==> config.mk <==
export PLATFORM = asap7
export DESIGN_NAME = piso_drain_flat
export DESIGN_NICKNAME = d
export VERILOG_FILES = /design/src/rtl/piso_drain_if.sv /design/src/rtl/piso_drain.sv /design/src/flat_wrapper.sv
export SDC_FILE = /design/constraint.sdc
export NUM_CORES = 1
export LEC_CHECK = 0
export BUFFER_PORTS_ARGS = -buffer_cell BUFx4_ASAP7_75t_R
export CORE_UTILIZATION = 55
export CORNER = WC
export DETAILED_ROUTE_END_ITERATION = 7
export GPL_TIMING_DRIVEN = 1
export PLACE_DENSITY = 0.77
export SETUP_SLACK_MARGIN = 2.0
export SYNTH_ARGS = -nofsm -noshare
export SYNTH_HDL_FRONTEND = slang
export SYNTH_SLANG_ARGS = --single-unit
==> constraint.sdc <==
# times in ps, capacitances in fF
create_clock -name clk -period 780 [get_ports clk]
set_input_delay 156 -clock clk [delete_from_list [all_inputs] [get_ports clk]]
set_output_delay 156 -clock clk [all_outputs]
set_load 2 [all_outputs]
==> src/rtl/piso_drain_if.sv <==
// Handshake bundle between the PIPO row buffer, the drain stage and the array feeder.
// The master side drives vectors in and consumes words out; the slave side is the drain stage.
interface piso_drain_if #(
   parameter int DATA_WIDTH = 16,
   parameter int REG_NUM    = 20,
   parameter int IDX_W      = (REG_NUM > 1) ? $clog2(REG_NUM) : 1
);
   logic                  in_valid;
   logic                  in_ready;
   logic [DATA_WIDTH-1:0] in [REG_NUM];
   logic                  out_valid;
   logic                  out_ready;
   logic [DATA_WIDTH-1:0] out_data;
   logic [IDX_W-1:0]      out_idx;
   logic                  out_last;

   modport master (
      output in_valid,
      output in,
      output out_ready,
      input  in_ready,
      input  out_valid,
      input  out_data,
      input  out_idx,
      input  out_last
   );

   modport slave (
      input  in_valid,
      input  in,
      input  out_ready,
      output in_ready,
      output out_valid,
      output out_data,
      output out_idx,
      output out_last
   );
endinterface

==> src/rtl/piso_drain.sv <==
// Parallel-in/serial-out drain: one vector per load, words out index 0 first; first word one cycle after the load.
// Backpressure: outputs hold while out_ready is low; in_ready is low only while the shadow slot is occupied.
module piso_drain #(
   parameter int DATA_WIDTH = 16,
   parameter int REG_NUM    = 20,
   parameter int IDX_W      = (REG_NUM > 1) ? $clog2(REG_NUM) : 1
) (
   input logic          clk,
   input logic          rst,
   piso_drain_if.slave  io
);
   typedef enum logic [1:0] {
      EMPTY = 2'd0,
      DRAIN = 2'd1,
      FULL  = 2'd2
   } state_t;

   state_t                state;
   state_t                state_nxt;
   logic [IDX_W-1:0]      idx;
   logic [IDX_W-1:0]      idx_nxt;
   logic [DATA_WIDTH-1:0] act_vec [REG_NUM];
   logic [DATA_WIDTH-1:0] sh_vec  [REG_NUM];
   logic [DATA_WIDTH-1:0] word;

   logic act_valid;
   logic sh_valid;
   logic rdy;
   logic load;
   logic xfer;
   logic at_last;
   logic load_act;
   logic load_sh;
   logic promote;

   assign act_valid = (state != EMPTY);
   assign sh_valid  = (state == FULL);
   assign rdy       = !sh_valid && !rst;
   assign load      = io.in_valid && rdy;
   assign xfer      = act_valid && io.out_ready;
   assign at_last   = (idx == IDX_W'(REG_NUM - 1));

   always_ff @(posedge clk) begin
      if (rst) begin
         state <= EMPTY;
         idx   <= '0;
      end else begin
         state <= state_nxt;
         idx   <= idx_nxt;
      end
   end

   // A load on the edge that drains the last word refills the active slot directly, avoiding a bubble.
   always_comb begin
      state_nxt = state;
      idx_nxt   = idx;
      load_act  = 1'b0;
      load_sh   = 1'b0;
      promote   = 1'b0;
      case (state)
         EMPTY: begin
            if (load) begin
               load_act  = 1'b1;
               idx_nxt   = '0;
               state_nxt = DRAIN;
            end
         end
         DRAIN: begin
            if (xfer && at_last) begin
               idx_nxt = '0;
               if (load) begin
                  load_act = 1'b1;
               end else begin
                  state_nxt = EMPTY;
               end
            end else begin
               if (xfer) begin
                  idx_nxt = idx + 1'b1;
               end
               if (load) begin
                  load_sh   = 1'b1;
                  state_nxt = FULL;
               end
            end
         end
         FULL: begin
            if (xfer && at_last) begin
               promote   = 1'b1;
               idx_nxt   = '0;
               state_nxt = DRAIN;
            end else if (xfer) begin
               idx_nxt = idx + 1'b1;
            end
         end
         default: begin
            state_nxt = EMPTY;
            idx_nxt   = '0;
         end
      endcase
   end

   always_ff @(posedge clk) begin
      for (int i = 0; i < REG_NUM; i++) begin
         if (load_act) begin
            act_vec[i] <= io.in[i];
         end else if (promote) begin
            act_vec[i] <= sh_vec[i];
         end
         if (load_sh) begin
            sh_vec[i] <= io.in[i];
         end
      end
   end

   always_comb begin
      word = '0;
      for (int i = 0; i < REG_NUM; i++) begin
         if (idx == IDX_W'(i)) begin
            word = act_vec[i];
         end
      end
   end

   always_comb begin
      io.in_ready  = rdy;
      io.out_valid = act_valid;
      io.out_data  = act_valid ? word : '0;
      io.out_idx   = idx;
      io.out_last  = act_valid && at_last;
   end
endmodule

==> src/flat_wrapper.sv <==
// flat-port wrapper written by rule: the top's interface ports become plain ports
module piso_drain_flat 
#(
   parameter int DATA_WIDTH = 16,
   parameter int REG_NUM    = 20,
   parameter int IDX_W      = (REG_NUM > 1) ? $clog2(REG_NUM) : 1
)
  (clk, rst, io_in_valid, io_in, io_out_ready, io_in_ready, io_out_valid, io_out_data, io_out_idx, io_out_last);
  piso_drain_if #(.DATA_WIDTH(DATA_WIDTH), .REG_NUM(REG_NUM), .IDX_W(IDX_W)) io_i ();
  input logic clk;
  input logic rst;
  input wire logic [$bits(io_i.in_valid)-1:0] io_in_valid;
  input wire logic [$bits(io_i.in)-1:0] io_in;
  input wire logic [$bits(io_i.out_ready)-1:0] io_out_ready;
  output wire logic [$bits(io_i.in_ready)-1:0] io_in_ready;
  output wire logic [$bits(io_i.out_valid)-1:0] io_out_valid;
  output wire logic [$bits(io_i.out_data)-1:0] io_out_data;
  output wire logic [$bits(io_i.out_idx)-1:0] io_out_idx;
  output wire logic [$bits(io_i.out_last)-1:0] io_out_last;
  assign io_i.in_valid = io_in_valid;
  assign io_i.in = {>>{io_in}};
  assign io_i.out_ready = io_out_ready;
  assign io_in_ready = io_i.in_ready;
  assign io_out_valid = io_i.out_valid;
  assign io_out_data = io_i.out_data;
  assign io_out_idx = io_i.out_idx;
  assign io_out_last = io_i.out_last;
  piso_drain #(.DATA_WIDTH(DATA_WIDTH), .REG_NUM(REG_NUM), .IDX_W(IDX_W)) u_core (.clk(clk), .rst(rst), .io(io_i));
endmodule
==> asap7_excerpts/config.mk <==
# Some lines of asap7/config.mk
# A value set with ?= is a default, which the design's own settings replace.
export DONT_USE_CELLS          = *x1p*_ASAP7* *xp*_ASAP7*
export DONT_USE_CELLS          += SDF* ICG*
export IO_PLACER_H             ?= M4
export IO_PLACER_V             ?= M5
export PLACE_DENSITY ?= 0.60
export MIN_ROUTING_LAYER       ?= M2
export MIN_CLK_ROUTING_LAYER   ?= M4
export MAX_ROUTING_LAYER       ?= M7
==> asap7_excerpts/tech.lef <==
# Some lines of asap7/lef/asap7_tech_1x_201209.lef
LAYER M1
  TYPE ROUTING ;
  DIRECTION VERTICAL ;
  PITCH 0.036 ;
  WIDTH 0.018 ;
END M1
LAYER M2
  TYPE ROUTING ;
  DIRECTION HORIZONTAL ;
  WIDTH 0.018 ;
  PITCH 0.045 0.036 ;
END M2
LAYER M3
  TYPE ROUTING ;
  DIRECTION VERTICAL ;
  PITCH 0.036 ;
  WIDTH 0.018 ;
END M3
LAYER M4
  TYPE ROUTING ;
  DIRECTION HORIZONTAL ;
  PITCH 0.048 ;
  WIDTH 0.024 ;
END M4
LAYER M5
  TYPE ROUTING ;
  DIRECTION VERTICAL ;
  PITCH 0.048 ;
  WIDTH 0.024 ;
END M5
LAYER M6
  TYPE ROUTING ;
  DIRECTION HORIZONTAL ;
  PITCH 0.064 ;
  WIDTH 0.032 ;
END M6
LAYER M7
  TYPE ROUTING ;
  DIRECTION VERTICAL ;
  PITCH 0.064 ;
  WIDTH 0.032 ;
  TYPE ROUTING ;
  DIRECTION VERTICAL ;
END M7
# Some lines of asap7/lef/asap7sc7p5t_28_R_1x_220121a.lef
SITE asap7sc7p5t
  CLASS CORE ;
  SIZE 0.054 BY 0.270 ;
END asap7sc7p5t
==> asap7_excerpts/setRC.tcl <==
# Some lines of asap7/setRC.tcl
# kohm/um and fF/um, for estimates until the routed wires are extracted.
set_layer_rc -layer M2 -resistance 4.62311E-02 -capacitance 1.84542E-01
set_layer_rc -layer M3 -resistance 3.63251E-02 -capacitance 1.53955E-01
set_layer_rc -layer M4 -resistance 2.03083E-02 -capacitance 1.89434E-01
set_layer_rc -layer M5 -resistance 1.93005E-02 -capacitance 1.71593E-01
set_layer_rc -layer M6 -resistance 1.18619E-02 -capacitance 1.76146E-01
set_layer_rc -layer M7 -resistance 1.25311E-02 -capacitance 1.47030E-01
set_wire_rc -signal -resistance 3.23151E-02 -capacitance 1.73323E-01
set_wire_rc -clock -resistance 5.13971E-02 -capacitance 1.44549E-01
==> asap7_excerpts/cells.lib <==
/* Parts of the Liberty data used for synthesis and timing (excerpt, values as in the source).
   Cells: for some kinds of gate, the type with the most total area after synthesis of the first
   run. Some cells of the worst setup path after layout of the first run are included. Delay tables
   are given for some arcs of that path, cut to the rows and columns near its slews and loads. Of an
   arc's conditions, only those that set its delay on the path are kept. Units and nominal
   conditions, the same in each file, are given once. Everything else is left out. */
/* asap7/lib/NLDM/asap7sc7p5t_AO_RVT_SS_nldm_211120.lib.gz */
library (asap7sc7p5t_AO_RVT_SS_nldm_211120) {
  delay_model : table_lookup;
  capacitive_load_unit (1,ff);
  leakage_power_unit : "1pW";
  time_unit : "1ps";
  voltage_unit : "1V";
  nom_temperature : 100;
  nom_voltage : 0.63;
  operating_conditions (PVT_0P63V_100C) {
    process : 1;
    temperature : 100;
    voltage : 0.63;
  }
  lu_table_template (delay_template_7x7_x1) {
    variable_1 : input_net_transition;
    variable_2 : total_output_net_capacitance;
  }
  cell (AO221x1_ASAP7_75t_R) {
    area : 0.1458;
    pin (Y) {
      direction : output;
      function : "(A1 * A2) + (B1 * B2) + (C)";
      max_capacitance : 46.08;
      timing () {
        related_pin : "A2";
        timing_sense : positive_unate;
        timing_type : combinational;
        when : "(A1 * !B1 * !B2 * !C)";
        cell_rise (delay_template_7x7_x1) {
          index_1 ("10, 20, 40");
          index_2 ("1.44, 2.88, 5.76");
          values ( \
            "44.6127, 54.8704, 73.9408", \
            "47.2351, 57.4805, 76.5568", \
            "52.443, 62.4797, 81.5321" \
          );
        }
      }
    }
    pin (A1) {
      direction : input;
      capacitance : 0.437155;
      rise_capacitance : 0.434319;
      fall_capacitance : 0.437155;
    }
    pin (A2) {
      direction : input;
      capacitance : 0.404668;
      rise_capacitance : 0.403759;
      fall_capacitance : 0.404668;
    }
    pin (B1) {
      direction : input;
      capacitance : 0.483656;
      rise_capacitance : 0.483545;
      fall_capacitance : 0.483656;
    }
    pin (B2) {
      direction : input;
      capacitance : 0.451061;
      rise_capacitance : 0.451061;
      fall_capacitance : 0.44697;
    }
    pin (C) {
      direction : input;
      capacitance : 0.447895;
      rise_capacitance : 0.443705;
      fall_capacitance : 0.447895;
    }
  }
  cell (AOI21x1_ASAP7_75t_R) {
    area : 0.11664;
    leakage_power () {
      value : 1808.77;
    }
    pin (Y) {
      direction : output;
      function : "(!A1 * !B) + (!A2 * !B)";
      max_capacitance : 23.04;
    }
    pin (A1) {
      direction : input;
      capacitance : 1.02945;
      rise_capacitance : 1.02081;
      fall_capacitance : 1.02945;
    }
    pin (A2) {
      direction : input;
      capacitance : 0.885352;
      rise_capacitance : 0.885352;
      fall_capacitance : 0.883103;
    }
    pin (B) {
      direction : input;
      capacitance : 1.06635;
      rise_capacitance : 1.06635;
      fall_capacitance : 1.06424;
    }
  }
}
/* asap7/lib/NLDM/asap7sc7p5t_INVBUF_RVT_SS_nldm_220122.lib.gz */
library (asap7sc7p5t_INVBUF_RVT_SS_nldm_211120) {
  lu_table_template (delay_template_7x7_x1) {
    variable_1 : input_net_transition;
    variable_2 : total_output_net_capacitance;
  }
  cell (BUFx6f_ASAP7_75t_R) {
    area : 0.1458;
    pin (Y) {
      direction : output;
      function : "A";
      max_capacitance : 184.32;
      timing () {
        related_pin : "A";
        timing_sense : positive_unate;
        timing_type : combinational;
        cell_rise (delay_template_7x7_x1) {
          index_1 ("20, 40, 80");
          index_2 ("2.88, 5.76");
          values ( \
            "26.0903, 29.8465", \
            "32.6793, 36.4116", \
            "41.9632, 45.89" \
          );
        }
        cell_fall (delay_template_7x7_x1) {
          index_1 ("40, 80");
          index_2 ("2.88, 5.76, 11.52, 23.04");
          values ( \
            "35.6888, 39.0962, 44.7122, 54.6717", \
            "45.8207, 49.4843, 55.4354, 65.6246" \
          );
        }
      }
    }
    pin (A) {
      direction : input;
      capacitance : 1.11924;
      rise_capacitance : 1.11924;
      fall_capacitance : 1.11802;
    }
  }
}
/* asap7/lib/NLDM/asap7sc7p5t_OA_RVT_SS_nldm_211120.lib.gz */
library (asap7sc7p5t_OA_RVT_SS_nldm_211120) {
  lu_table_template (delay_template_7x7_x1) {
    variable_1 : input_net_transition;
    variable_2 : total_output_net_capacitance;
  }
  cell (OA211x2_ASAP7_75t_R) {
    area : 0.11664;
    leakage_power () {
      value : 2244.72;
    }
    pin (Y) {
      direction : output;
      function : "(A1 * B * C) + (A2 * B * C)";
      max_capacitance : 92.16;
    }
    pin (A1) {
      direction : input;
      capacitance : 0.452518;
      rise_capacitance : 0.450054;
      fall_capacitance : 0.452518;
    }
    pin (A2) {
      direction : input;
      capacitance : 0.481403;
      rise_capacitance : 0.481403;
      fall_capacitance : 0.480953;
    }
    pin (B) {
      direction : input;
      capacitance : 0.364942;
      rise_capacitance : 0.364942;
      fall_capacitance : 0.359935;
    }
    pin (C) {
      direction : input;
      capacitance : 0.375156;
      rise_capacitance : 0.375156;
      fall_capacitance : 0.368269;
    }
  }
  cell (OAI22x1_ASAP7_75t_R) {
    area : 0.1458;
    pin (Y) {
      direction : output;
      function : "(!A1 * !A2) + (!B1 * !B2)";
      max_capacitance : 46.08;
      timing () {
        related_pin : "B1";
        timing_sense : negative_unate;
        timing_type : combinational;
        when : "(A1 * A2 * !B2)";
        cell_rise (delay_template_7x7_x1) {
          index_1 ("5, 10, 20");
          index_2 ("0.72, 1.44");
          values ( \
            "17.5469, 22.1594", \
            "18.8834, 23.5137", \
            "21.4183, 26.0464" \
          );
        }
      }
    }
    pin (A1) {
      direction : input;
      capacitance : 0.986373;
      rise_capacitance : 0.978498;
      fall_capacitance : 0.986373;
    }
    pin (A2) {
      direction : input;
      capacitance : 1.12479;
      rise_capacitance : 1.12479;
      fall_capacitance : 1.12278;
    }
    pin (B1) {
      direction : input;
      capacitance : 0.900174;
      rise_capacitance : 0.900174;
      fall_capacitance : 0.897666;
    }
    pin (B2) {
      direction : input;
      capacitance : 1.03847;
      rise_capacitance : 1.03847;
      fall_capacitance : 1.02743;
    }
  }
}
/* asap7/lib/NLDM/asap7sc7p5t_SEQ_RVT_SS_nldm_220123.lib */
library (asap7sc7p5t_SEQ_RVT_SS_nldm_220123) {
  lu_table_template (delay_template_7x7) {
    variable_1 : input_net_transition;
    variable_2 : total_output_net_capacitance;
  }
  cell (DFFHQNx1_ASAP7_75t_R) {
    area : 0.2916;
    leakage_power () {
      value : 3148.24;
    }
    pin (QN) {
      direction : output;
      function : "IQN";
      max_capacitance : 46.08;
    }
    pin (CLK) {
      direction : input;
      capacitance : 0.446638;
      rise_capacitance : 0.446567;
      fall_capacitance : 0.446638;
    }
    pin (D) {
      direction : input;
      capacitance : 0.524726;
      rise_capacitance : 0.524726;
      fall_capacitance : 0.518657;
    }
    ff (IQN,IQNN) {
      clocked_on : "CLK";
      next_state : "!D";
    }
  }
  cell (DFFHQNx2_ASAP7_75t_R) {
    area : 0.30618;
    pin (QN) {
      direction : output;
      function : "IQN";
      max_capacitance : 92.16;
      timing () {
        related_pin : "CLK";
        timing_sense : non_unate;
        timing_type : rising_edge;
        cell_fall (delay_template_7x7) {
          index_1 ("20, 40");
          index_2 ("2.88, 5.76, 11.52");
          values ( \
            "102.521, 117.31, 138.436", \
            "109.42, 124.205, 145.336" \
          );
        }
      }
    }
    pin (CLK) {
      direction : input;
      capacitance : 0.44817;
      rise_capacitance : 0.44817;
      fall_capacitance : 0.446599;
    }
    pin (D) {
      direction : input;
      capacitance : 0.52508;
      rise_capacitance : 0.52508;
      fall_capacitance : 0.519063;
    }
    ff (IQN,IQNN) {
      clocked_on : "CLK";
      next_state : "!D";
    }
  }
}
/* asap7/lib/NLDM/asap7sc7p5t_SIMPLE_RVT_SS_nldm_211120.lib.gz */
library (asap7sc7p5t_SIMPLE_RVT_SS_nldm_211120) {
  lu_table_template (delay_template_7x7_x1) {
    variable_1 : input_net_transition;
    variable_2 : total_output_net_capacitance;
  }
  cell (NAND2x1_ASAP7_75t_R) {
    area : 0.08748;
    leakage_power () {
      value : 1019.9;
    }
    pin (Y) {
      direction : output;
      function : "(!A) + (!B)";
      max_capacitance : 46.08;
    }
    pin (A) {
      direction : input;
      capacitance : 0.924899;
      rise_capacitance : 0.924899;
      fall_capacitance : 0.89242;
    }
    pin (B) {
      direction : input;
      capacitance : 0.924444;
      rise_capacitance : 0.924352;
      fall_capacitance : 0.924444;
    }
  }
  cell (OR3x1_ASAP7_75t_R) {
    area : 0.08748;
    pin (Y) {
      direction : output;
      function : "(A) + (B) + (C)";
      max_capacitance : 46.08;
      timing () {
        related_pin : "A";
        timing_sense : positive_unate;
        timing_type : combinational;
        cell_rise (delay_template_7x7_x1) {
          index_1 ("40, 80, 160");
          index_2 ("0.72, 1.44");
          values ( \
            "29.8602, 34.7739", \
            "37.109, 42.1131", \
            "46.7594, 51.9287" \
          );
        }
      }
    }
    pin (A) {
      direction : input;
      capacitance : 0.549179;
      rise_capacitance : 0.549179;
      fall_capacitance : 0.548439;
    }
    pin (B) {
      direction : input;
      capacitance : 0.510903;
      rise_capacitance : 0.504309;
      fall_capacitance : 0.510903;
    }
    pin (C) {
      direction : input;
      capacitance : 0.511424;
      rise_capacitance : 0.50249;
      fall_capacitance : 0.511424;
    }
  }
}
Yosys cells after proc, flatten, opt, wreduce, memory -nomap -nowiden
Memory sizes are Yosys's and may differ from the RTL's.
Cells that the tools add are included.
{ "totals": {"mem_bits_rw": 640, "register_bits": 7, "inputBits": 324, "output_inout_bits": 24, "n_memories": 2, "wordCells": 129} }
{ "memory_table": {"columns": ["name", "depth", "word_bits", "rd", "rd_ports_with_merged_regs", "write_ports", "line", "source"], "rows": [
  ["u_core.act_vec", 20, 16, 20, 0, 20, "piso_drain.sv:22", "logic [DATA_WIDTH-1:0] act_vec [REG_NUM];"],
  ["u_core.sh_vec", 20, 16, 20, 0, 20, "piso_drain.sv:23", "logic [DATA_WIDTH-1:0] sh_vec [REG_NUM];"]
]} }
{ "op_classes": {"bitwise_logic": 20, "add_sub_neg": 1, "muxes": 65, "n_reduce_logical": 13, "eq_ne": 26} }
{ "ops": {"columns": ["cell", "count"], "rows": [
  ["$mux 16", 41],
  ["$eq 5x4->1 const B", 8],
  ["$eq 5x3->1 const B", 4],
  ["$eq 5x5->1 const B", 4],
  ["$or 1x1->1", 20],
  ["$mux 5", 3],
  ["$mux 1", 13],
  ["$eq 5x2->1 const B", 2],
  ["$mux 2", 5],
  ["$pmux 5 s2", 1],
  ["$ne 3x1->1 const B", 2],
  ["$pmux 2 s3", 1],
  ["$add 5x1->5 const B", 1],
  ["$eq 5x1->1 const B", 1],
  ["$logic_and 1x1->1", 5],
  ["$logic_not 5->1", 1],
  ["$reduce_and 4->1", 1],
  ["$ne 3x3->1 const B", 1],
  ["$eq 2x1->1 const B", 1],
  ["$eq 2x2->1 const B", 1],
  ["$logic_not 1->1", 2],
  ["$logic_not 2->1", 1],
  ["$ne 2x1->1 const B", 1],
  ["$ne 2x2->1 const B", 1],
  ["4 further kinds", 4]
]} }

Logic depth before layout (Yosys ltp)
Gate-level depths: netlist of the first run.
{ "logic_depth": {"word_depth": 22, "mapped_depth": 10, "depth_no_buf": 6} }

Least setup slack after synthesis of the first run
OpenSTA, ideal clock, no wires.
{ "synth_path": {"path_kind": "register to output", "startpoint": "reg u_core.idx[2] (netlist: u_core.io.out_idx[2])", "endpoint": "out io_out_data[13]", "t_arrival_ps": 468.3, "path_stages_with_launch": 10, "required_time_ps": 624.0, "n_path_buf": 3, "setup_slack_ps": 155.7, "path_cell_list": "DFFHQNx1 BUFx12f NAND2x1 OR2x2 BUFx3 OAI22x1 OR3x1 AO221x1 OA211x2 BUFx2"} }
{ "synth_via": {"elab_chain_cells": 22, "word_cells_on_any_way": 41, "cone_classes": "eq/ne (19); mux (21); reduce/logical (1)"} }
{ "synth_rtl": {"columns": ["element", "line", "source"], "rows": [
  ["from (decl)", "piso_drain.sv:20", "logic [IDX_W-1:0] idx;"],
  ["from (signal assigned)", "piso_drain.sv:49", "idx <= idx_nxt;"],
  ["$logic_not 5->1", "piso_drain.sv:118", "if (idx == IDX_W'(i)) begin"],
  ["$mux 16 (19 in series)", "piso_drain.sv:118", null],
  ["$mux 16 *", "piso_drain.sv:118", null],
  ["$mux 16 *", "piso_drain.sv:127", "io.out_data = act_valid ? word : '0;"],
  ["to (decl)", "flat_wrapper.sv:17", "output wire logic [$bits(io_i.out_data)-1:0] io_out_data;"]
]} }
Mark *: on every way between the ends. The rest lies on a longest branch, timed or not.

Worst setup path after layout of the first run
{ "layout_path": {"startpoint": "reg u_core.idx[1] (netlist: u_core.io.out_idx[1])", "endpoint": "out io_out_data[13]"} }
Same word-level chain as after synthesis.

The excerpt's cells in the synthesized netlist of the first run
{ "synth_cells_by_type": {"columns": ["cell", "count", "total_area_um2"], "rows": [
  ["DFFHQNx1", 647, 188.665],
  ["OA211x2", 337, 39.308],
  ["AOI21x1", 334, 38.958],
  ["NAND2x1", 348, 30.443],
  ["OAI22x1", 14, 2.041],
  ["OR3x1", 22, 1.925],
  ["AO221x1", 7, 1.021],
  ["BUFx6f", 4, 0.583],
  ["other types (34)", 1266, 125.461],
  ["all cells", 2979, 428.404]
]} }

Worst setup path after layout of the first run, arc by arc
With extracted wires. A load is pins plus wire; the timer also models wire resistance, so a delay can differ from the table's value at that load.
{ "layout_launch": {"path_kind": "register to output", "launch_clk_at_ps": 132.9} }
{ "layout_arcs": {"columns": ["cell", "arc", "edges", "input_wire_delay_ps", "in_slew_ps", "load_cap_fF", "cell_delay_ps", "out_arrival_ps"], "rows": [
  ["DFFHQNx2", "CLK to QN", "rise to fall", 0.0, 24.2, 3.51, 107.0, 240.0],
  ["BUFx6f", "A to Y", "fall to fall", 0.5, 53.1, 6.20, 42.6, 283.0],
  ["BUFx12f", "A to Y", "fall to fall", 1.1, 19.8, 7.64, 29.7, 313.8],
  ["OR5x2", "B to Y", "fall to fall", 1.4, 15.7, 3.21, 90.8, 406.0],
  ["BUFx6f", "A to Y", "fall to fall", 0.5, 43.1, 5.35, 39.1, 445.6],
  ["OAI22x1", "B1 to Y", "fall to rise", 0.2, 17.7, 0.73, 20.8, 466.7],
  ["OR3x1", "A to Y", "rise to rise", 0.1, 43.2, 1.09, 32.9, 499.6],
  ["AO221x1", "A2 to Y", "rise to rise", 0.1, 21.3, 2.64, 56.0, 555.7],
  ["OA211x2", "A2 to Y", "rise to rise", 0.4, 48.1, 2.52, 54.5, 610.7],
  ["BUFx6f", "A to Y", "rise to rise", 0.8, 31.6, 2.32, 29.1, 640.6]
]} }
{ "layout_path_end": {"t_arrival_ps": 640.9, "required_time_ps": 624.0, "setup_slack_ps": -16.9} }

==> results of run 1 <==
==> final timing paths <==
kind                         startpoint                    end  slack [ps]  cells after the start
setup reg to reg   u_core.io.out_idx[0]  u_core.act_vec[4][40]           8                     13
hold reg to reg   u_core.act_vec[2][39]  u_core.act_vec[2][39]          76                      1
hold / removal                      rst        u_core.state[0]          51                      2
setup / recovery   u_core.io.out_idx[1]        io_out_data[13]         -17                      9
==> per-layer routing <==
metal  vias to the layer above  track usage, %  wire length [um]
M2                       16212            30.4              3640
M5                           6            4.25               525
M4                         360            3.70              1170
M3                        2039            29.1              5360
M6                           0               0                 4
M7                           -               0                 0
M1                       11131               -                 -
==> layout by cell type (no fill, tap or decap), types with 4 or more instances in the layout <==
cell / instances
BUFx5: 4
OAI22x1: 14
AO221x1: 7
AND4x1: 8
OR2x2: 12
OR4x1: 9
INVx3: 9
DFFHQNx2: 4
BUFx8: 5
BUFx4: 333
OR3x1: 19
BUFx16f: 32
DFFHQNx1: 643
AND5x1: 9
OA22x2: 48
NAND2x1: 346
BUFx6f: 58
BUFx10: 7
INVx1: 15
AO21x1: 363
AOI21x1: 334
OA21x2: 36
BUFx4f: 8
AND4x2: 4
OAI21x1: 11
OA211x2: 337
AND3x1: 43
AO211x2: 12
OR5x1: 4
NOR2x1: 326
AO31x2: 7
BUFx3: 28
OA222x2: 37
BUFx2: 69
AND2x2: 20
==> per-stage QoR <==
| stage | hold slack (ps) | cells | total power, mW | cell area, um2 |
|---|---|---|---|---|
| 6_report | 50.6 | 3526 | 2.28 | 477 |
| 5_1_grt | 41.8 | 3526 | 2.33 | 477 |
| 4_1_cts | 44.8 | 3519 | 2.27 | 476 |
| 3_5_place_dp | 76.7 | 3403 | 1.71 | 453 |
| 3_3_place_gp | 77.2 | 3403 | 1.70 | 453 |
| 2_1_floorplan | 73.6 | 2979 | 1.61 | 428 |
==> power by group <==
part / internal [mW] / leakage (nW) / total [mW] / switching, mW
Combinational: 0.254 / 3620 / 0.429 / 0.171
Sequential: 1.11 / 2040 / 1.27 / 0.162
Clock: 0.307 / 322 / 0.574 / 0.267
==> registers in the layout, indices dropped and copies added (netlist names) <==
register	count
u_core.io.out_idx	5
u_core.act_vec	320
u_core.state	2
u_core.sh_vec	320
==> cell type report <==
type,count,share of cell area [%]
Multi-Input combinational cell,2041,44.6
Timing Repair Buffer,496,10.8
Clock inverter,11,0.242
Sequential cell,647,39.6
Clock buffer,53,3.00
Tap cell,258,1.58
Inverter,20,0.217
==> worst register-to-register path: stages, from the launching register on <==
cell	delay, ps
DFFHQNx2	99
BUFx6f	42
BUFx6f	32
BUFx2	30
BUFx2	29
BUFx2	29
BUFx2	32
NOR2x2	17
AND5x2	82
AND3x1	68
AO21x2	104
BUFx5	96
OA211x2	79
AOI21x1	17
==> logic make-up (layout without fill, tap and decap cells) <==
kind of cell | after synthesis | after routing | synth area share, %
and+or+nand+nor | 822 | 823 | 17.1
DFF | 647 | 647 | 44.0
buffers and inverters | 293 | 580 | 6.63
AOI/OAI and AO/OA | 1214 | 1215 | 32.1
xor gates and xnor gates | 3 | 3 | 0.112
==> what timing repair did <==
| action | CTS | global route |
|---|---|---|
| setup buffers | 49 | 6 |
| resized for setup | 109 | 7 |
| pin swaps | 44 | 30 |
| hold buffers | 0 | 0 |
| endpoints found under the setup margin | 16 | 210 |
| gates cloned | 3 | 1 |
==> flow_summary_export.csv, run 1 <==
group,metric,value,unit
worst_setup_path,crit_buf_inv,4,
sta,hold_violations,0,
worst_setup_path,cp-start-kind,"flop",
sta,fin_ws,-16.9,ps
synthesis,yosysWarnings,1,
run_status,violations,"setup timing",
finish,fill_cells,3625,
grt,overflow,0,
die,num_io_pins,348,
sta,max-slew-margin-rel,11.8,%
power_and_ir_drop,p_leak,5990,nW
clock_tree,cts_buffers,36,
clock_tree,cts_tree,"built",
die,core,775,um2
worst_hold_path,hold_class,"in2reg",
synthesis,synth_top_area_cell,"DFFHQNx1",
route,drt-total-wl,10700,um
synthesis,ys_types,42,
sta,rsz0062_at_grt,"true",
worst_setup_path,crit_path_frequent_cell,"BUFx6f",
synthesis,syn_nets,3303,
synthesis,synthTopCellsByArea,"DFFHQNx1 (44%), OA211x2 (9.2%), AOI21x1 (9.1%)",
grt,grt_pass1_vias,26646,
synthesis,ys_ff_latch,647,
sta,fin_crit,797,ps
route,vias,29748,
route,drc,0,
placement,place_ws,31.3,ps
sta,fin_tns_setup,-118,ps
clock_tree,cts_buffer_depth,3,
clock_tree,clk_latency,134,ps
finish,seq_area,189,um2
power_and_ir_drop,power_density,4780,nW/um2
worst_setup_path,crit_chain,"BUFx6f -> BUFx12f -> OR5x2 -> BUFx6f -> OAI22x1 -> OR3x1 -> AO221x1 -> OA211x2 -> BUFx6f",
worst_setup_path,critical_path.max_fanout,8,
synthesis,synth_cells,2979,
clock_tree,clockRootBuffer,"BUFx8",
placement,dp_hpwl,8130,um
route,first_iter_violations,1140,
synthesis,yosys-top-cells-count,"DFFHQNx1 (647), AO21x1 (362), NAND2x1 (348), OA211x2 (337), AOI21x1 (334)",
finish,multi_input_area,213,um2
sta,finalSetupViolations,13,
worst_setup_path,path_class,"reg2out",
sta,drv_slew,0,
job,drv_cap,0,
placement,routabilityCongestion,0.645,
power_and_ir_drop,vdd_drop_max,0.00234,V
synthesis,synth_top_area_share,44.0,%
route,vias_per_cell,8.44,
route,avgRoutedWirePerCell,3.03,um
die,die_width,29.9,um
worst_setup_path,cpPeakStageDelay,107,ps
grt,grt_start_max_net_pins,99,
sta,max_freq,1250,MHz
sta,clock_skew,12.6,ps
synthesis,netlist_area,428,um2
synthesis,ys_seq_area_share,44.0,%
synthesis,avgSynthCellArea,0.144,um2
route,dr.pass1.iters,4,
worst_setup_path,critPathRequiredTime,624,ps
worst_setup_path,worstSetupEndpointType,"output port",
finish,areaGrowthSynthToFinish,11.3,%
finish,final_layout_size_suffix_gt1_share,34.0,%
synthesis,synthArstFlopShare,0,%
worst_setup_path,critPathSlowestCell,"DFFHQNx2",
clock_tree,h-tree-depth,2,
sta,tightest_slew,282,ps
synthesis,yosysMostFrequentCell,"DFFHQNx1",
die,die-area,895,um2
sta,finalCritPeriodShare,102,%
grt,grt_usage,13.8,%
clock_tree,cts.clk_slew.worst_paths,24,ps
die,die_y,29.9,um
finish,antennaDiodeCount,0,
worst_setup_path,cp.arrival,641,ps
synthesis,synth_ff_type,"DFFHQNx1",
grt,grt_pass1_wl,15500,um
run_status,status,"finished, violations left",
worst_setup_path,cp_top_family,"buffers and inverters",
finish,nets,3566,
clock_tree,cts.sinks,647,
die,initial_core_util,55.3,%
finish,utilization,61.5,%
die,rows,103,
placement,port_buffers,347,
route,ant_nets,0,
Note: power is estimated with default switching activity, not from simulation.
==> inputs of run 2 (changes only) <==
--- a/config.mk
+++ b/config.mk
@@ -8,6 +8,7 @@
 export BUFFER_PORTS_ARGS = -buffer_cell BUFx4_ASAP7_75t_R
 export CORE_UTILIZATION = 55
 export CORNER = WC
+export CTS_BUF_LIST = BUFx8_ASAP7_75t_R
 export DETAILED_ROUTE_END_ITERATION = 7
 export GPL_TIMING_DRIVEN = 1
 export PLACE_DENSITY = 0.77
==> flow_summary_export.csv, run 2 (same netlist as run 1, synthesis figures left out) <==
group,metric,value,unit
power_and_ir_drop,power_density,4830,nW/um2
power_and_ir_drop,pwr-share-seq,54.9,%
sta,tightest_slew,293,ps
worst_setup_path,cp-start-kind,"flop",
worst_hold_path,hold_depth,2,
clock_tree,clk_latency,131,ps
power_and_ir_drop,p_leak,6020,nW
clock_tree,cts_buffer_depth,3,
sta,rsz0062_at_grt,"true",
worst_setup_path,crit_buf_inv,4,
power_and_ir_drop,p_sw_share,26.0,%
worst_setup_path,crit_chain,"BUFx6f -> BUFx6f -> NAND3x2 -> OR3x2 -> BUFx6f -> OAI22x1 -> OR3x1 -> AO221x1 -> OA211x2 -> BUFx6f",
worst_hold_path,hold_class,"in2reg",
placement,routabilityCongestion,0.645,
grt,grt_start_max_net_pins,99,
worst_setup_path,cp.arrival,638,ps
finish,final_layout_size_suffix_gt1_share,34.6,%
placement,dp_hpwl,8130,um
job,drv_cap,0,
worst_setup_path,regToRegSetupSlack,51,ps
route,ant_nets,0,
worst_setup_path,crit_start,"u_core.io.out_idx[0]",
worst_hold_path,worstHoldEndpoint,"u_core.state[0]",
worst_setup_path,cpPeakStageDelay,93,ps
finish,fill_cells,3646,
power_and_ir_drop,vdd_drop_max,0.00204,V
worst_setup_path,critical_path.max_fanout,8,
placement,port_buffers,347,
worst_setup_path,crit_path_frequent_cell,"BUFx6f",
worst_setup_path,worstReg2RegStart,"u_core.io.out_idx[2]",
clock_tree,cts_buffers,78,
sta,max_freq,1260,MHz
route,drc,0,
finish,antennaDiodeCount,0,
worst_setup_path,rr_worst_depth,9,
clock_tree,cts_hold_buf,0,
worst_setup_path,worstSetupEndpointType,"output port",
route,first_iter_violations,1066,
worst_hold_path,min_from,"rst",
sta,clock_skew,8.99,ps
route,avgRoutedWirePerCell,2.99,um
clock_tree,cts.sinks,647,
grt,grt_pass1_vias,26921,
finish,layout_commonest_cell,"DFFHQNx1",
route,wl_m3,5310,um
finish,multi_input_area,213,um2
finish,areaGrowthSynthToFinish,12.2,%
route,vias,29852,
die,core,775,um2
route,wl_m2,3610,um
run_status,violations,"setup timing",
sta,fin_ws,-13.9,ps
die,die-area,895,um2
sta,max-slew-margin-rel,8.41,%
sta,finalSetupViolations,9,
sta,hold_violations,0,
finish,fin_area,481,um2
power_and_ir_drop,pwr-share-clk,26.6,%
die,num_io_pins,348,
power_and_ir_drop,p_comb_share,18.5,%
die,initial_core_util,55.3,%
worst_setup_path,path_class,"reg2out",
finish,final_cell_mix,"DFFHQNx1 (643), AO21x1 (362), NAND2x1 (345)",
route,dr.pass1.iters,4,
worst_setup_path,critPathRequiredTime,624,ps
route,vias_per_cell,8.31,
worst_setup_path,critPathSlowestCell,"DFFHQNx2",
finish,nets,3600,
worst_setup_path,reg2reg_to,"u_core.act_vec[1][30]",
grt,grt_usage,14.0,%
run_status,status,"finished, violations left",
clock_tree,cts.clk_slew.worst_paths,22,ps
finish,seq_area,189,um2
grt,overflow,0,
power_and_ir_drop,intPower,1.71,mW
clock_tree,clockRootBuffer,"BUFx8",
sta,hold_ws,52.5,ps
worst_setup_path,cp_top_family,"compound AO/OA/AOI/OAI gates",
die,rows,103,
grt,grt_pass1_wl,15600,um
route,drt-total-wl,10700,um
clock_tree,h-tree-depth,3,
placement,placed_area,453,um2
power_and_ir_drop,switching_power,0.604,mW
clock_tree,cts_tree,"built",
die,die_y,29.9,um
finish,utilization,62.0,%
sta,finalCritPeriodShare,102,%
sta,fin_crit,794,ps
route,wl_m4,1200,um
sta,drv_slew,0,
die,die_width,29.9,um
[run 2: cell type report]
cell class	instances	area share (%)
sequential	647	39.3
clock buffer	100	3.64
clock inverter	37	0.407
inverter	20	0.215
timing repair buffer	488	10.6
multi-input combinational	2040	44.3
timing repair inverter	1	0.0121
tap	258	1.57
[run 2: how the worst max path moves through the flow]
stage                                  to  slack [ps]  cells past startpoint
final                     io_out_data[13]         -14                     10
after global routing       io_out_data[1]         -28                      8
after CTS                  io_out_data[1]         -10                      8
after detailed placement  io_out_data[13]          31                      9
after global placement    io_out_data[13]          45                      9
after floorplan           io_out_data[13]         156                      9
[run 2: per-stage QoR]
stage | power, mW | TNS [ps] | std cells | setup WS (ps)
after global placement | 1.70 | 0 | 3403 | 44.6
after floorplan | 1.61 | 0 | 2979 | 156
after CTS | 2.32 | -30.9 | 3588 | -10.2
after global routing | 2.38 | -266 | 3591 | -28.1
after detailed placement | 1.71 | 0 | 3403 | 31.3
final | 2.32 | -60.5 | 3591 | -13.9
[run 2: worst reg2reg max path, stage delays in order, from the launching register on]
cell and delay [ps]:
DFFHQNx2 104, BUFx6f 42, BUFx2 33, BUFx4 60
AND5x2 67, OR2x2 49, AO21x2 112, BUFx6f 93
OA211x2 116, AOI21x1 21
[run 2: per-layer routing]
layer / global-route usage, % / part of all wire [%]
M2: 30.6 / 34
M3: 28.9 / 50
M4: 4.01 / 11
M5: 4.92 / 5.6
M6: 0 / 0.028
M7: 0 / 0
[run 2: power groups by stage]
| stage | clock network [mW] | registers (mW) | logic, mW |
|---|---|---|---|
| 2_1_floorplan | 0 | 1.26 | 0.351 |
| 3_3_place_gp | 0 | 1.29 | 0.410 |
| 3_5_place_dp | 0 | 1.30 | 0.416 |
| 4_1_cts | 0.619 | 1.27 | 0.425 |
| 5_1_grt | 0.647 | 1.28 | 0.448 |
| 6_report | 0.618 | 1.27 | 0.428 |
[run 2: what timing repair did]
item	in CTS	in global routing
resized for setup	104	19
pin swaps	29	25
cloned	4	0
setup buffers	44	3
endpoints found under the setup margin	16	16
==> inputs of run 3 (changes only) <==
--- a/config.mk
+++ b/config.mk
@@ -11,7 +11,7 @@
 export CTS_BUF_LIST = BUFx8_ASAP7_75t_R
 export DETAILED_ROUTE_END_ITERATION = 7
 export GPL_TIMING_DRIVEN = 1
-export PLACE_DENSITY = 0.77
+export PLACE_DENSITY = 0.88
 export SETUP_SLACK_MARGIN = 2.0
 export SYNTH_ARGS = -nofsm -noshare
 export SYNTH_HDL_FRONTEND = slang
==> flow_summary_export.csv, run 3 (same netlist as run 1, synthesis figures left out) <==
group,metric,value,unit
grt,grt_usage,13.7,%
clock_tree,cts_buffer_depth,3,
route,drc,0,
finish,layout_commonest_cell,"DFFHQNx1",
finish,utilization,61.4,%
route,top_layer_used,"M6",
finish,areaGrowthSynthToFinish,11.1,%
route,wl_m4,1370,um
finish,final_cell_mix,"DFFHQNx1 (643), AO21x1 (362), NAND2x1 (347)",
worst_setup_path,critPathSlowestCell,"DFFHQNx2",
power_and_ir_drop,intPower,1.71,mW
finish,nets,3566,
worst_setup_path,worstSetupEndpointType,"output port",
finish,instances_no_fill,3558,
finish,final_layout_size_suffix_gt1_share,34.1,%
route,first_iter_violations,1062,
power_and_ir_drop,pwr-share-clk,27.0,%
worst_hold_path,hold_class,"in2reg",
route,wl_m3,4930,um
clock_tree,clk_latency,134,ps
finish,seq_area,189,um2
die,num_io_pins,348,
grt,grt_start_max_net_pins,90,
route,drt-total-wl,10500,um
sta,max_freq,1240,MHz
route,ant_nets,0,
clock_tree,cts_buffers,77,
clock_tree,cts.clk_slew.worst_paths,24,ps
sta,finalCritPeriodShare,103,%
die,rows,103,
run_status,violations,"setup timing",
finish,multi_input_area,213,um2
job,drv_cap,0,
die,die_width,29.9,um
grt,grt_pass1_vias,26312,
power_and_ir_drop,power_density,4870,nW/um2
worst_setup_path,cpPeakStageDelay,93,ps
placement,port_buffers,347,
die,die_y,29.9,um
route,wl_m2,3560,um
sta,rsz0062_at_grt,"true",
grt,grt_pass1_wl,15300,um
placement,dp_hpwl,7910,um
sta,fin_ws,-23.4,ps
worst_setup_path,crit_cells,8,
power_and_ir_drop,pwr-share-seq,54.9,%
clock_tree,cts_tree,"built",
sta,max-slew-margin-rel,17.4,%
placement,placed_cells,3389,
sta,finalSetupViolations,16,
die,die-area,895,um2
worst_setup_path,crit_buf_inv,2,
clock_tree,h-tree-depth,3,
worst_setup_path,cp-start-kind,"flop",
grt,overflow,0,
sta,clock_skew,10.1,ps
route,vias_per_cell,8.44,
worst_hold_path,hold_depth,2,
sta,drv_slew,0,
sta,tightest_slew,264,ps
worst_setup_path,critical_path.max_fanout,8,
worst_setup_path,crit_path_frequent_cell,"BUFx6f",
finish,fill_cells,3514,
worst_setup_path,cp_top_family,"simple AND/OR/NAND/NOR gates",
power_and_ir_drop,switching_power,0.605,mW
worst_setup_path,cp.arrival,647,ps
clock_tree,clockRootBuffer,"BUFx8",
placement,routabilityCongestion,0.636,
sta,fin_crit,803,ps
power_and_ir_drop,p_leak,5880,nW
power_and_ir_drop,p_comb_share,18.2,%
worst_setup_path,rr_worst_depth,9,
clock_tree,cts.sinks,647,
run_status,status,"finished, violations left",
worst_setup_path,path_class,"reg2out",
die,initial_core_util,55.3,%
worst_setup_path,critPathRequiredTime,624,ps
power_and_ir_drop,p_sw_share,26.1,%
route,vias,30015,
route,avgRoutedWirePerCell,2.95,um
power_and_ir_drop,vdd_drop_max,0.00198,V
route,dr.pass1.iters,4,
finish,antennaDiodeCount,0,
worst_setup_path,crit_chain,"BUFx6f -> OR2x6 -> OR4x2 -> OA222x2 -> OR4x1 -> OA211x2 -> AOI21x1 -> BUFx6f",
die,core,775,um2
sta,hold_violations,0,
## run 3: changes by cell type in the layout (fill, tap and decap cells not counted), moves of 3 or more
cell and delta:
BUFx5 +7, INVx3 -3, INVx1 -4, BUFx4 +5, BUFx6f -26, INVx6 +3
BUFx4f +3, BUFx12f -4, OR5x2 +3, BUFx2 -18
## run 3: worst paths after layout
path | from | end | slack [ps]
hold reg to reg | u_core.act_vec[4][63] | u_core.act_vec[4][63] | 78
setup / recovery | u_core.io.out_idx[1] | io_out_data[1] | -23
hold / removal | rst | u_core.state[0] | 52
setup reg to reg | u_core.io.out_idx[4] | u_core.act_vec[4][35] | 69
## run 3: final cells by class
type	instances	share of cell area [%]
multi-input cells	2042	44.7
flip-flops and latches	647	39.7
repair buffers	454	9.75
clock buffers	100	3.68
well taps	258	1.58
clock inverters	37	0.460
inverters	20	0.214
## run 3: metrics by stage
step / worst slack, ps / hold slack (ps) / power, mW / setup TNS (ps) / cell area [um2]
floorplan: 156 / 73.6 / 1.61 / 0 / 428
global placement: 45.7 / 76.3 / 1.70 / 0 / 451
detailed placement: 42.2 / 77.2 / 1.71 / 0 / 451
CTS: -17.4 / 46.4 / 2.31 / -144 / 475
global route: -31.7 / 46.3 / 2.37 / -411 / 476
finish: -23.4 / 51.9 / 2.32 / -204 / 476
## run 3: timing repair
action / in CTS / in global routing
setup buffers: 22 / 7
hold buffers: 0 / 0
gates cloned: 3 / 0
setup endpoints to repair: 16 / 16
gates resized for setup: 58 / 15
pin swaps: 15 / 11
## run 3: routing by layer
metal,vias to the layer above,global-route usage [%]
M7,-,0
M6,0,0
M5,13,5.29
M4,399,4.32
M3,2278,26.4
M2,16154,31.2
M1,11171,-
## run 3: worst reg2reg max path: cells and delay by family, from the launching register on
family | cells | stage delay (ps)
AOI/OAI and AO/OA | 3 | 200
buffers and inverters | 3 | 210
DFF | 1 | 129
and+or+nand+nor | 3 | 158
## run 3: power groups by stage
| stage | Clock, mW | Sequential, mW | Combinational, mW |
|---|---|---|---|
| 5_1_grt | 0.651 | 1.28 | 0.441 |
| 6_report | 0.626 | 1.27 | 0.421 |
| 2_1_floorplan | 0 | 1.26 | 0.351 |
| 3_3_place_gp | 0 | 1.29 | 0.406 |
| 4_1_cts | 0.624 | 1.27 | 0.418 |
| 3_5_place_dp | 0 | 1.29 | 0.413 |
